$ cat src/rtl/hazard_ctrl_mc_pkg.sv
// hazard_pkg: shared forward-select codes, MDU state and stall-cause enums for hazard_ctrl_mc.
package hazard_pkg;

    localparam logic [1:0] FWD_RF = 2'b00;
    localparam logic [1:0] FWD_W  = 2'b01;
    localparam logic [1:0] FWD_M  = 2'b10;

    typedef enum logic {MDU_IDLE, MDU_BUSY} mduState_t;

    typedef enum logic [2:0] {CAUSE_NONE, CAUSE_MEM, CAUSE_LW, CAUSE_BR, CAUSE_MDU} stallCause_t;

    // M outranks W: it holds the younger result.
    function automatic logic [1:0] fwdSel(input logic hitM, input logic hitW);
        return hitM ? FWD_M : hitW ? FWD_W : FWD_RF;
    endfunction

endpackage

$ cat src/rtl/hazard_ctrl_mc_if.sv
// hazard_ctrl_mc_if: pipeline <-> hazard unit signal bundle; perf ports exist only with HAZ_PERF_CNT_EN.
interface hazard_ctrl_mc_if #(
    parameter int REG_AW = 5
`ifdef HAZ_PERF_CNT_EN
    , parameter int CNT_W = 16
`endif
);
    logic BranchD, JumpD;
    logic [REG_AW-1:0] RsD, RtD, RsE, RtE, WriteRegE, WriteRegM, WriteRegW;
    logic RegWriteE, RegWriteM, RegWriteW, MemtoRegE, MemtoRegM;
    logic MduUseD, MduStartE, DmemReqM, DmemReady;
    logic StallF, StallD, StallE, StallM, FlushE, FlushW, ForwardAD, ForwardBD;
    logic [1:0] ForwardAE, ForwardBE;
    logic MduBusy, MduDone;
`ifdef HAZ_PERF_CNT_EN
    logic [CNT_W-1:0] PerfLwStall, PerfBrStall, PerfMduStall, PerfMemWait;
`endif

    modport master (
`ifdef HAZ_PERF_CNT_EN
        input PerfLwStall, PerfBrStall, PerfMduStall, PerfMemWait,
`endif
        output BranchD, JumpD, RsD, RtD, RsE, RtE, WriteRegE, WriteRegM, WriteRegW,
        output RegWriteE, RegWriteM, RegWriteW, MemtoRegE, MemtoRegM,
        output MduUseD, MduStartE, DmemReqM, DmemReady,
        input StallF, StallD, StallE, StallM, FlushE, FlushW, ForwardAD, ForwardBD,
        input ForwardAE, ForwardBE, MduBusy, MduDone
    );

    modport slave (
`ifdef HAZ_PERF_CNT_EN
        output PerfLwStall, PerfBrStall, PerfMduStall, PerfMemWait,
`endif
        input BranchD, JumpD, RsD, RtD, RsE, RtE, WriteRegE, WriteRegM, WriteRegW,
        input RegWriteE, RegWriteM, RegWriteW, MemtoRegE, MemtoRegM,
        input MduUseD, MduStartE, DmemReqM, DmemReady,
        output StallF, StallD, StallE, StallM, FlushE, FlushW, ForwardAD, ForwardBD,
        output ForwardAE, ForwardBE, MduBusy, MduDone
    );

endinterface

$ cat src/rtl/hazard_ctrl_mc_mdu_scoreboard.sv
// mdu_scoreboard: tracks the multi-cycle MUL/DIV unit; busy for MDU_LAT cycles, MduDone in the last one.
module mdu_scoreboard
    import hazard_pkg::*;
#(
    parameter int MDU_LAT = 32
) (
    input  logic clk,
    input  logic rst_n,
    input  logic start,
    output logic MduBusy,
    output logic MduDone
);

    localparam int CW = $clog2(MDU_LAT);

    mduState_t state;
    logic [CW-1:0] cnt;

    // The MDU keeps counting through memory waits; only acceptance is gated by the caller.
    always_ff @(posedge clk or negedge rst_n) begin
        if (!rst_n) begin
            state   <= MDU_IDLE;
            cnt     <= '0;
            MduBusy <= 1'b0;
            MduDone <= 1'b0;
        end else if (state == MDU_IDLE) begin
            MduDone <= 1'b0;
            if (start) begin
                state   <= MDU_BUSY;
                cnt     <= CW'(MDU_LAT - 1);
                MduBusy <= 1'b1;
            end
        end else if (cnt == '0) begin
            state   <= MDU_IDLE;
            MduBusy <= 1'b0;
            MduDone <= 1'b0;
        end else begin
            cnt     <= cnt - 1'b1;
            MduDone <= cnt == CW'(1);
        end
    end

    startWhileBusy: assert property (@(posedge clk) disable iff (!rst_n) !(start && MduBusy));

endmodule

$ cat src/rtl/hazard_ctrl_mc.sv
// hazard_ctrl_mc: forwarding and stall/flush control for the 5-stage pipeline with dmem wait and MDU scoreboard.
// Optional per-cause stall counters under `define HAZ_PERF_CNT_EN.
module hazard_ctrl_mc
    import hazard_pkg::*;
#(
    parameter int REG_AW  = 5,
    parameter int MDU_LAT = 32
`ifdef HAZ_PERF_CNT_EN
    , parameter int CNT_W = 16
`endif
) (
    input logic clk,
    input logic rst_n,
    hazard_ctrl_mc_if.slave hz
);

    localparam logic [REG_AW-1:0] ZERO = '0;

    logic lwStall, brStall, mduStall, memWait, hazStall, mduStart;

    function automatic logic hit(input logic we, input logic [REG_AW-1:0] dst, input logic [REG_AW-1:0] src);
        return we && src != ZERO && dst == src;
    endfunction

    assign hz.ForwardAE = fwdSel(hit(hz.RegWriteM, hz.WriteRegM, hz.RsE), hit(hz.RegWriteW, hz.WriteRegW, hz.RsE));
    assign hz.ForwardBE = fwdSel(hit(hz.RegWriteM, hz.WriteRegM, hz.RtE), hit(hz.RegWriteW, hz.WriteRegW, hz.RtE));
    assign hz.ForwardAD = hit(hz.RegWriteM && !hz.MemtoRegM, hz.WriteRegM, hz.RsD);
    assign hz.ForwardBD = hit(hz.RegWriteM && !hz.MemtoRegM, hz.WriteRegM, hz.RtD);

    assign lwStall  = hit(hz.MemtoRegE && hz.RegWriteE, hz.WriteRegE, hz.RsD)
                    | hit(hz.MemtoRegE && hz.RegWriteE, hz.WriteRegE, hz.RtD);
    assign brStall  = hz.BranchD && (hit(hz.RegWriteE, hz.WriteRegE, hz.RsD) | hit(hz.RegWriteE, hz.WriteRegE, hz.RtD)
                    | hit(hz.MemtoRegM, hz.WriteRegM, hz.RsD) | hit(hz.MemtoRegM, hz.WriteRegM, hz.RtD));
    assign mduStall = hz.MduUseD && (hz.MduBusy || hz.MduStartE);
    assign memWait  = hz.DmemReqM && !hz.DmemReady;
    assign hazStall = lwStall | brStall | mduStall;

    // A memory wait freezes F..M outright and masks every other hazard.
    assign hz.StallF = memWait | hazStall;
    assign hz.StallD = memWait | hazStall;
    assign hz.StallE = memWait;
    assign hz.StallM = memWait;
    assign hz.FlushW = memWait;
    assign hz.FlushE = !memWait && (hazStall || hz.JumpD);

    assign mduStart = hz.MduStartE && !memWait;

    mdu_scoreboard #(.MDU_LAT(MDU_LAT)) mdu (
        .clk     (clk),
        .rst_n   (rst_n),
        .start   (mduStart),
        .MduBusy (hz.MduBusy),
        .MduDone (hz.MduDone)
    );

`ifdef HAZ_PERF_CNT_EN
    stallCause_t cause;

    assign cause = memWait ? CAUSE_MEM : lwStall ? CAUSE_LW : brStall ? CAUSE_BR : mduStall ? CAUSE_MDU : CAUSE_NONE;

    always_ff @(posedge clk or negedge rst_n) begin
        if (!rst_n) begin
            hz.PerfLwStall  <= '0;
            hz.PerfBrStall  <= '0;
            hz.PerfMduStall <= '0;
            hz.PerfMemWait  <= '0;
        end else begin
            if (cause == CAUSE_LW && !(&hz.PerfLwStall)) hz.PerfLwStall <= hz.PerfLwStall + 1'b1;
            if (cause == CAUSE_BR && !(&hz.PerfBrStall)) hz.PerfBrStall <= hz.PerfBrStall + 1'b1;
            if (cause == CAUSE_MDU && !(&hz.PerfMduStall)) hz.PerfMduStall <= hz.PerfMduStall + 1'b1;
            if (cause == CAUSE_MEM && !(&hz.PerfMemWait)) hz.PerfMemWait <= hz.PerfMemWait + 1'b1;
        end
    end
`endif

endmodule

$ cat src/flat_wrapper.sv
// flat-port wrapper written by rule: the top's interface ports become plain ports
module hazard_ctrl_mc_flat import hazard_pkg::*;
#(
    parameter int REG_AW  = 5,
    parameter int MDU_LAT = 32

)
  (clk, rst_n, hz_BranchD, hz_JumpD, hz_RsD, hz_RtD, hz_RsE, hz_RtE, hz_WriteRegE, hz_WriteRegM, hz_WriteRegW, hz_RegWriteE, hz_RegWriteM, hz_RegWriteW, hz_MemtoRegE, hz_MemtoRegM, hz_MduUseD, hz_MduStartE, hz_DmemReqM, hz_DmemReady, hz_StallF, hz_StallD, hz_StallE, hz_StallM, hz_FlushE, hz_FlushW, hz_ForwardAD, hz_ForwardBD, hz_ForwardAE, hz_ForwardBE, hz_MduBusy, hz_MduDone);
  hazard_ctrl_mc_if #(.REG_AW(REG_AW)) hz_i ();
  input logic clk;
  input logic rst_n;
  input wire logic [$bits(hz_i.BranchD)-1:0] hz_BranchD;
  input wire logic [$bits(hz_i.JumpD)-1:0] hz_JumpD;
  input wire logic [$bits(hz_i.RsD)-1:0] hz_RsD;
  input wire logic [$bits(hz_i.RtD)-1:0] hz_RtD;
  input wire logic [$bits(hz_i.RsE)-1:0] hz_RsE;
  input wire logic [$bits(hz_i.RtE)-1:0] hz_RtE;
  input wire logic [$bits(hz_i.WriteRegE)-1:0] hz_WriteRegE;
  input wire logic [$bits(hz_i.WriteRegM)-1:0] hz_WriteRegM;
  input wire logic [$bits(hz_i.WriteRegW)-1:0] hz_WriteRegW;
  input wire logic [$bits(hz_i.RegWriteE)-1:0] hz_RegWriteE;
  input wire logic [$bits(hz_i.RegWriteM)-1:0] hz_RegWriteM;
  input wire logic [$bits(hz_i.RegWriteW)-1:0] hz_RegWriteW;
  input wire logic [$bits(hz_i.MemtoRegE)-1:0] hz_MemtoRegE;
  input wire logic [$bits(hz_i.MemtoRegM)-1:0] hz_MemtoRegM;
  input wire logic [$bits(hz_i.MduUseD)-1:0] hz_MduUseD;
  input wire logic [$bits(hz_i.MduStartE)-1:0] hz_MduStartE;
  input wire logic [$bits(hz_i.DmemReqM)-1:0] hz_DmemReqM;
  input wire logic [$bits(hz_i.DmemReady)-1:0] hz_DmemReady;
  output wire logic [$bits(hz_i.StallF)-1:0] hz_StallF;
  output wire logic [$bits(hz_i.StallD)-1:0] hz_StallD;
  output wire logic [$bits(hz_i.StallE)-1:0] hz_StallE;
  output wire logic [$bits(hz_i.StallM)-1:0] hz_StallM;
  output wire logic [$bits(hz_i.FlushE)-1:0] hz_FlushE;
  output wire logic [$bits(hz_i.FlushW)-1:0] hz_FlushW;
  output wire logic [$bits(hz_i.ForwardAD)-1:0] hz_ForwardAD;
  output wire logic [$bits(hz_i.ForwardBD)-1:0] hz_ForwardBD;
  output wire logic [$bits(hz_i.ForwardAE)-1:0] hz_ForwardAE;
  output wire logic [$bits(hz_i.ForwardBE)-1:0] hz_ForwardBE;
  output wire logic [$bits(hz_i.MduBusy)-1:0] hz_MduBusy;
  output wire logic [$bits(hz_i.MduDone)-1:0] hz_MduDone;
  assign hz_i.BranchD = hz_BranchD;
  assign hz_i.JumpD = hz_JumpD;
  assign hz_i.RsD = hz_RsD;
  assign hz_i.RtD = hz_RtD;
  assign hz_i.RsE = hz_RsE;
  assign hz_i.RtE = hz_RtE;
  assign hz_i.WriteRegE = hz_WriteRegE;
  assign hz_i.WriteRegM = hz_WriteRegM;
  assign hz_i.WriteRegW = hz_WriteRegW;
  assign hz_i.RegWriteE = hz_RegWriteE;
  assign hz_i.RegWriteM = hz_RegWriteM;
  assign hz_i.RegWriteW = hz_RegWriteW;
  assign hz_i.MemtoRegE = hz_MemtoRegE;
  assign hz_i.MemtoRegM = hz_MemtoRegM;
  assign hz_i.MduUseD = hz_MduUseD;
  assign hz_i.MduStartE = hz_MduStartE;
  assign hz_i.DmemReqM = hz_DmemReqM;
  assign hz_i.DmemReady = hz_DmemReady;
  assign hz_StallF = hz_i.StallF;
  assign hz_StallD = hz_i.StallD;
  assign hz_StallE = hz_i.StallE;
  assign hz_StallM = hz_i.StallM;
  assign hz_FlushE = hz_i.FlushE;
  assign hz_FlushW = hz_i.FlushW;
  assign hz_ForwardAD = hz_i.ForwardAD;
  assign hz_ForwardBD = hz_i.ForwardBD;
  assign hz_ForwardAE = hz_i.ForwardAE;
  assign hz_ForwardBE = hz_i.ForwardBE;
  assign hz_MduBusy = hz_i.MduBusy;
  assign hz_MduDone = hz_i.MduDone;
  hazard_ctrl_mc #(.REG_AW(REG_AW), .MDU_LAT(MDU_LAT)) u_core (.clk(clk), .rst_n(rst_n), .hz(hz_i));
endmodule
$ cat config.mk
export PLATFORM = asap7
export DESIGN_NAME = hazard_ctrl_mc_flat
export DESIGN_NICKNAME = d
export VERILOG_FILES = /design/src/rtl/hazard_ctrl_mc_pkg.sv /design/src/rtl/hazard_ctrl_mc_if.sv /design/src/rtl/hazard_ctrl_mc_mdu_scoreboard.sv /design/src/rtl/hazard_ctrl_mc.sv /design/src/flat_wrapper.sv
export SDC_FILE = /design/constraint.sdc
export NUM_CORES = 1
export LEC_CHECK = 0
export ABC_AREA = 1
export BUFFER_PORTS_ARGS = -buffer_cell BUFx3_ASAP7_75t_R
export CORE_AREA = 2 2 8.2 8.4
export CORNER = TC
export CTS_CLUSTER_SIZE = 12
export DETAILED_ROUTE_END_ITERATION = 7
export DIE_AREA = 0 0 10.2 10.4
export PLACE_DENSITY_LB_ADDON = 0.25
export SLEW_MARGIN = 25
export SYNTH_ARGS = -nofsm -noshare
export SYNTH_HDL_FRONTEND = slang
export SYNTH_SLANG_ARGS = --single-unit
$ cat constraint.sdc
# times in ps, capacitances in fF
create_clock -name clk -period 260 [get_ports clk]
set_clock_uncertainty 20 [all_clocks]
set_input_delay 39 -clock clk [delete_from_list [all_inputs] [get_ports clk]]
set_output_delay 39 -clock clk [all_outputs]
set_load 10 [all_outputs]
* Word-level counts from Yosys, hierarchy flattened
Index checks and enable logic that the tools add are counted.
Cells by class: add/sub/neg operators 1, equality and inequality tests 11, mux-type cells 15, bitwise operators 7, reduce and logical (&&, ||, !) cells 44
Operators by type and width (number):
- $eq A5 B5 Y1 | 8
- $logic_and A1 B1 Y1 | 31
- $reduce_bool A5 Y1 | 4
- $mux W5 | 3
- $mux W1 | 10
- $or A1 B1 Y1 | 7
- $eq A5 B1 Y1 const B | 1
- $logic_not A5 Y1 | 1
- $sub A5 B1 Y5 const B | 1
- $mux W2 | 2
- $reduce_and A2 Y1 | 2
- $logic_not A1 Y1 | 3
- $logic_or A1 B1 Y1 | 2
- $ne A2 B1 Y1 const B | 1
- $ne A2 B2 Y1 const B | 1
- $reduce_bool A2 Y1 | 1
Word-level totals: register bits 8, input bits 48, output and inout bits 14, logic and storage cells 82

* Logic depth before layout (Yosys ltp)
depth in word-level cells 11, mapped depth 9, mapped depth without buffers 8

* By module
A second synthesis with hierarchy kept.
Second synthesis, totals: cell total of the unflattened synthesis 148, area total of the unflattened synthesis 18.662 um^2
Modules (own cells, without submodules):
- hazard_ctrl_mc | instances 1, cells each 109, area each 12.685 um^2, sequential area each 0.000 um^2
- mdu_scoreboard | instances 1, cells each 39, area each 5.978 um^2, sequential area each 3.033 um^2

* Least setup slack after synthesis
Ideal clock, no wire load.
path kind register to output, start register u_core.mdu.MduBusy, end output hz_StallF, arrival 263.5 ps, required time 201.0 ps, slack -62.5 ps, stages on the path, launching flop included 7, path buffers 1, path through DFFASRHQNx1 > INVx1 > OAI21x1 > OAI21x1 > NOR2x1 > NAND2x1 > BUFx2
On the way: cells in the longest elaborated chain, start to end 4
Ends and longest elaborated chain:
- start, declared | RTL line hazard_ctrl_mc_mdu_scoreboard.sv:10 | output logic MduBusy,
- start signal, assigned | RTL line hazard_ctrl_mc_mdu_scoreboard.sv:24 | MduBusy <= 1'b0;
- start signal, assigned | RTL line hazard_ctrl_mc_mdu_scoreboard.sv:31 | MduBusy <= 1'b1;
- start signal, assigned | RTL line hazard_ctrl_mc_mdu_scoreboard.sv:35 | MduBusy <= 1'b0;
- $logic_or A1 B1 Y1 | RTL line hazard_ctrl_mc.sv:34 | assign mduStall = hz.MduUseD && (hz.MduBusy || hz.MduStartE);
- $logic_and A1 B1 Y1 | RTL line hazard_ctrl_mc.sv:34
- $or A1 B1 Y1 | RTL line hazard_ctrl_mc.sv:36 | assign hazStall = lwStall | brStall | mduStall;
- $or A1 B1 Y1
- end, declared | RTL line flat_wrapper.sv:30 | output wire logic [$bits(hz_i.StallF)-1:0] hz_StallF;
Every way passes these cells.

* Final worst setup path
start input hz_WriteRegM[3], end output hz_FlushE
On the way: cells in the longest elaborated chain, start to end 9, elaborated cells on any way between the ends 11, those cells by class eq/ne: 2; bitwise: 4; reduce/logical: 5
Ends and longest elaborated chain:
- start, declared | RTL line flat_wrapper.sv:19 | input wire logic [$bits(hz_i.WriteRegM)-1:0] hz_WriteRegM;
- $eq A5 B5 Y1 | RTL line hazard_ctrl_mc.sv:22 | return we && src != ZERO && dst == src;
- $logic_and A1 B1 Y1 | RTL line hazard_ctrl_mc.sv:22
- $or A1 B1 Y1 | RTL line hazard_ctrl_mc.sv:33 | | hit(hz.MemtoRegM, hz.WriteRegM, hz.RsD) | hit(hz.MemtoRegM, hz.WriteRegM, hz.RtD));
- $or A1 B1 Y1 (*) | RTL line hazard_ctrl_mc.sv:33
- $logic_and A1 B1 Y1 (*) | RTL line hazard_ctrl_mc.sv:32 | assign brStall = hz.BranchD && (hit(hz.RegWriteE, hz.WriteRegE, hz.RsD) | hit(hz.RegWriteE, hz.WriteRegE, hz.R ...
- $or A1 B1 Y1 (*) (2 in series) | RTL line hazard_ctrl_mc.sv:36
- $logic_or A1 B1 Y1 (*) | RTL line hazard_ctrl_mc.sv:44 | assign hz.FlushE = !memWait && (hazStall || hz.JumpD);
- $logic_and A1 B1 Y1 (*) | RTL line hazard_ctrl_mc.sv:44
- end, declared | RTL line flat_wrapper.sv:34 | output wire logic [$bits(hz_i.FlushE)-1:0] hz_FlushE;
Every way passes the cells marked *; elsewhere a longest branch is shown, timed or not.

==> results_dict.tcl <==
set metrics [dict create \
    outcome "finished, violations left" \
    violations "negative setup slack" \
    drc 0 \
    cp-start-kind "input port" \
    hold_viol 0 \
    cp_cell_sequence "BUFx12f -> XOR2x2 -> NOR2x1 -> NAND2x1 -> NOR2x1 -> NOR2x1 -> OAI21x1 -> NOR2x1 -> AOI21x1 -> BUFx6f" \
    routed_wl_um 524 \
    grt_pass1_vias 1572 \
    area_growth_pct 58.7 \
    synthArstFlopShare_pct 100 \
    wire_per_inst_um 1.94 \
    period_minus_slack_ps 277 \
    dieArea_um2 106 \
    io_buffers 61 \
    crit_top_cell "NOR2x1" \
    layout_commonest_cell "BUFx3" \
    r2r_slack_ps 29 \
    viasPerCell 5.73 \
    slowest_delay_ps 32 \
    peakVddDrop_v 0.00307 \
    nNetsFinal 274 \
    gr-usage-m4_pct 3.20 \
    busiest_layer "M3" \
    place_area_um2 25.7 \
    r2r-end "u_core.mdu.cnt[0]$_DFFE_PN0P_" \
    relSlewSlack_pct 82.0 \
    clock_path_buffers 2 \
    place.gp.congestion 0.533 \
    worstPathMaxFanout 3 \
    crit_family "simple AND/OR/NAND/NOR gates" \
    initial_core_util_pct 46.9 \
    ys_types 26 \
    cts_max_level 1 \
    path_clk_slew_ps 16 \
    max_freq_mhz 3610 \
    drt-initial-drc-count 7 \
    yosysSeqAreaShare_pct 17.0 \
    avgSynthCellArea_um2 0.125 \
    critPathArrivalTime_ps 218 \
    dieWidth_um 10.2 \
    clk_latency_ps 37 \
    maxCapViolations 0 \
    worstSetupEndpointType "output port" \
    antenna_cells 0 \
    cts_buffers 3 \
    final_cell_mix "BUFx3 (50), NOR2x1 (20), XOR2x2 (20)" \
    yosys_warnings 1 \
    fin_crit_sh_pct 106 \
    drtPass1Iterations 2 \
    place_hpwl_um 448 \
    ys_ff_latch 8 \
    core_area_um2 37.9 \
    netlist_instances 142 \
    grt_setup_unrepaired "yes" \
    die_y_um 10.4 \
    required_ps 201 \
    timing.rr.start "u_core.mdu.cnt[2]$_DFFE_PN0P_" \
    holdCritPathClass "input port to async pin" \
    p_leak_nw 25.2 \
    m2_usage_pct 11.0 \
    setup_ws_ps -16.9 \
    grt_max_degree 9 \
    p_per_area_nw_per_um2 11000 \
    crit_cells 10 \
    fin_area_um2 28.2 \
    cts_tree "done" \
    ios 62 \
    vias 1548 \
    root_buffer "BUFx2" \
    synthFlopType "DFFASRHQNx1" \
    drv_slew 0 \
    grt-ovfl-total 0 \
    cp_slowest_cell "XOR2x2" \
    critPathKind "input port to output port" \
    worst_pin_slew_ps 57.7 \
    finalSetupTns_ps -52.0 \
    grtUsagem3_pct 11.7 \
    crit_buf_inv 2 \
    drive_gt1_share_pct 58.9 \
    grt_use_total_pct 5.87 \
    grt_pass1_wl_um 798 \
    ant_nets 0 \
    rows 23 \
    rr_worst_depth 5 \
    setup_viol 4 \
    cts_sinks 8 \
    syn-cell-area_um2 17.8 \
]
## power by group
group | internal, mW | leakage, nW | switching [mW]
sequential | 0.0612 | 1.48 | 0.0156
combinational | 0.110 | 23.5 | 0.102
clock | 0.0118 | 0.205 | 0.0119
## state kept, by name (all words and copies together), names as in the netlist
register	cells
u_core.mdu.cnt	5
u_core.mdu.MduBusy	1
u_core.mdu.MduDone	1
u_core.mdu.state	1
## worst max path at each step
stage	start	end	slack, ps
after floorplan	hz_RsD[3]	hz_StallF	-16
after detailed placement	hz_RsD[3]	hz_FlushE	-23
after global routing	hz_RtD[3]	hz_FlushE	-23
after global placement	hz_RsD[3]	hz_FlushE	-22
after CTS	hz_RtD[0]	hz_FlushE	-14
final	hz_WriteRegM[3]	hz_FlushE	-17
## area by class of cell
type	instances	area [um2]
timing repair buffer	75	8.60
tie	8	0.350
sequential	8	3.03
tap	46	1.34
clock buffer	3	0.219
inverter	19	0.889
multi-input combinational	111	13.8
fill	181	9.67
## routing by layer
layer | vias up | wire length (um)
M1 | 614 | -
M2 | 805 | 172
M3 | 101 | 253
M4 | 28 | 62
M5 | 0 | 35
M6 | 0 | 0
M7 | - | 0
## synth_stat cells, drive strengths merged, types with 5 or more instances
library cell / number / area (um2)
AND3: 6 / 0.525
AO21: 5 / 0.452
DFFASRHQN: 8 / 3.03
INV: 19 / 0.875
NAND2: 6 / 0.525
NAND3: 5 / 0.802
NOR2: 24 / 2.22
OAI21: 5 / 0.583
OR4: 7 / 0.714
XNOR2: 18 / 2.89
XOR2: 21 / 3.38
## cells by family after synthesis
group	after synthesis	synth area share [%]
simple gates	56	31.5
flops	8	17.0
compound gates	16	9.84
xor+xnor	39	35.2
other cells	1	0.246
buf+inv	22	6.15
## metrics by stage
| step | setup WS, ps | power, mW | instances | utilization [%] | hold slack (ps) |
|---|---|---|---|---|---|
| CTS | -13.6 | 0.310 | 270 | 73.3 | 7.67 |
| global route | -23.1 | 0.322 | 270 | 74.5 | 8.10 |
| floorplan | -15.9 | 0.221 | 149 | - | -2.16 |
| finish | -16.9 | 0.312 | 270 | 74.5 | 7.57 |
| detailed placement | -23.4 | 0.277 | 264 | 67.8 | 15.2 |
| global placement | -21.6 | 0.272 | 264 | 67.8 | 15.1 |
## worst reg2reg max path, delay by kind of cell (launching register included)
family                 cells  stage delay (ps)
flip-flops                 1               67
buffers and inverters      1               17
AO/OA/AOI/OAI              2               58
AND/OR/NAND/NOR            2               66
## timing repair
action	in CTS	in global routing
endpoints found under the hold margin	8	0
resized for setup	39	10
pin swaps	11	10
setup buffers	1	1
setup endpoints to repair	7	8
hold buffers	2	0
Power figures use the tool's default switching activity.
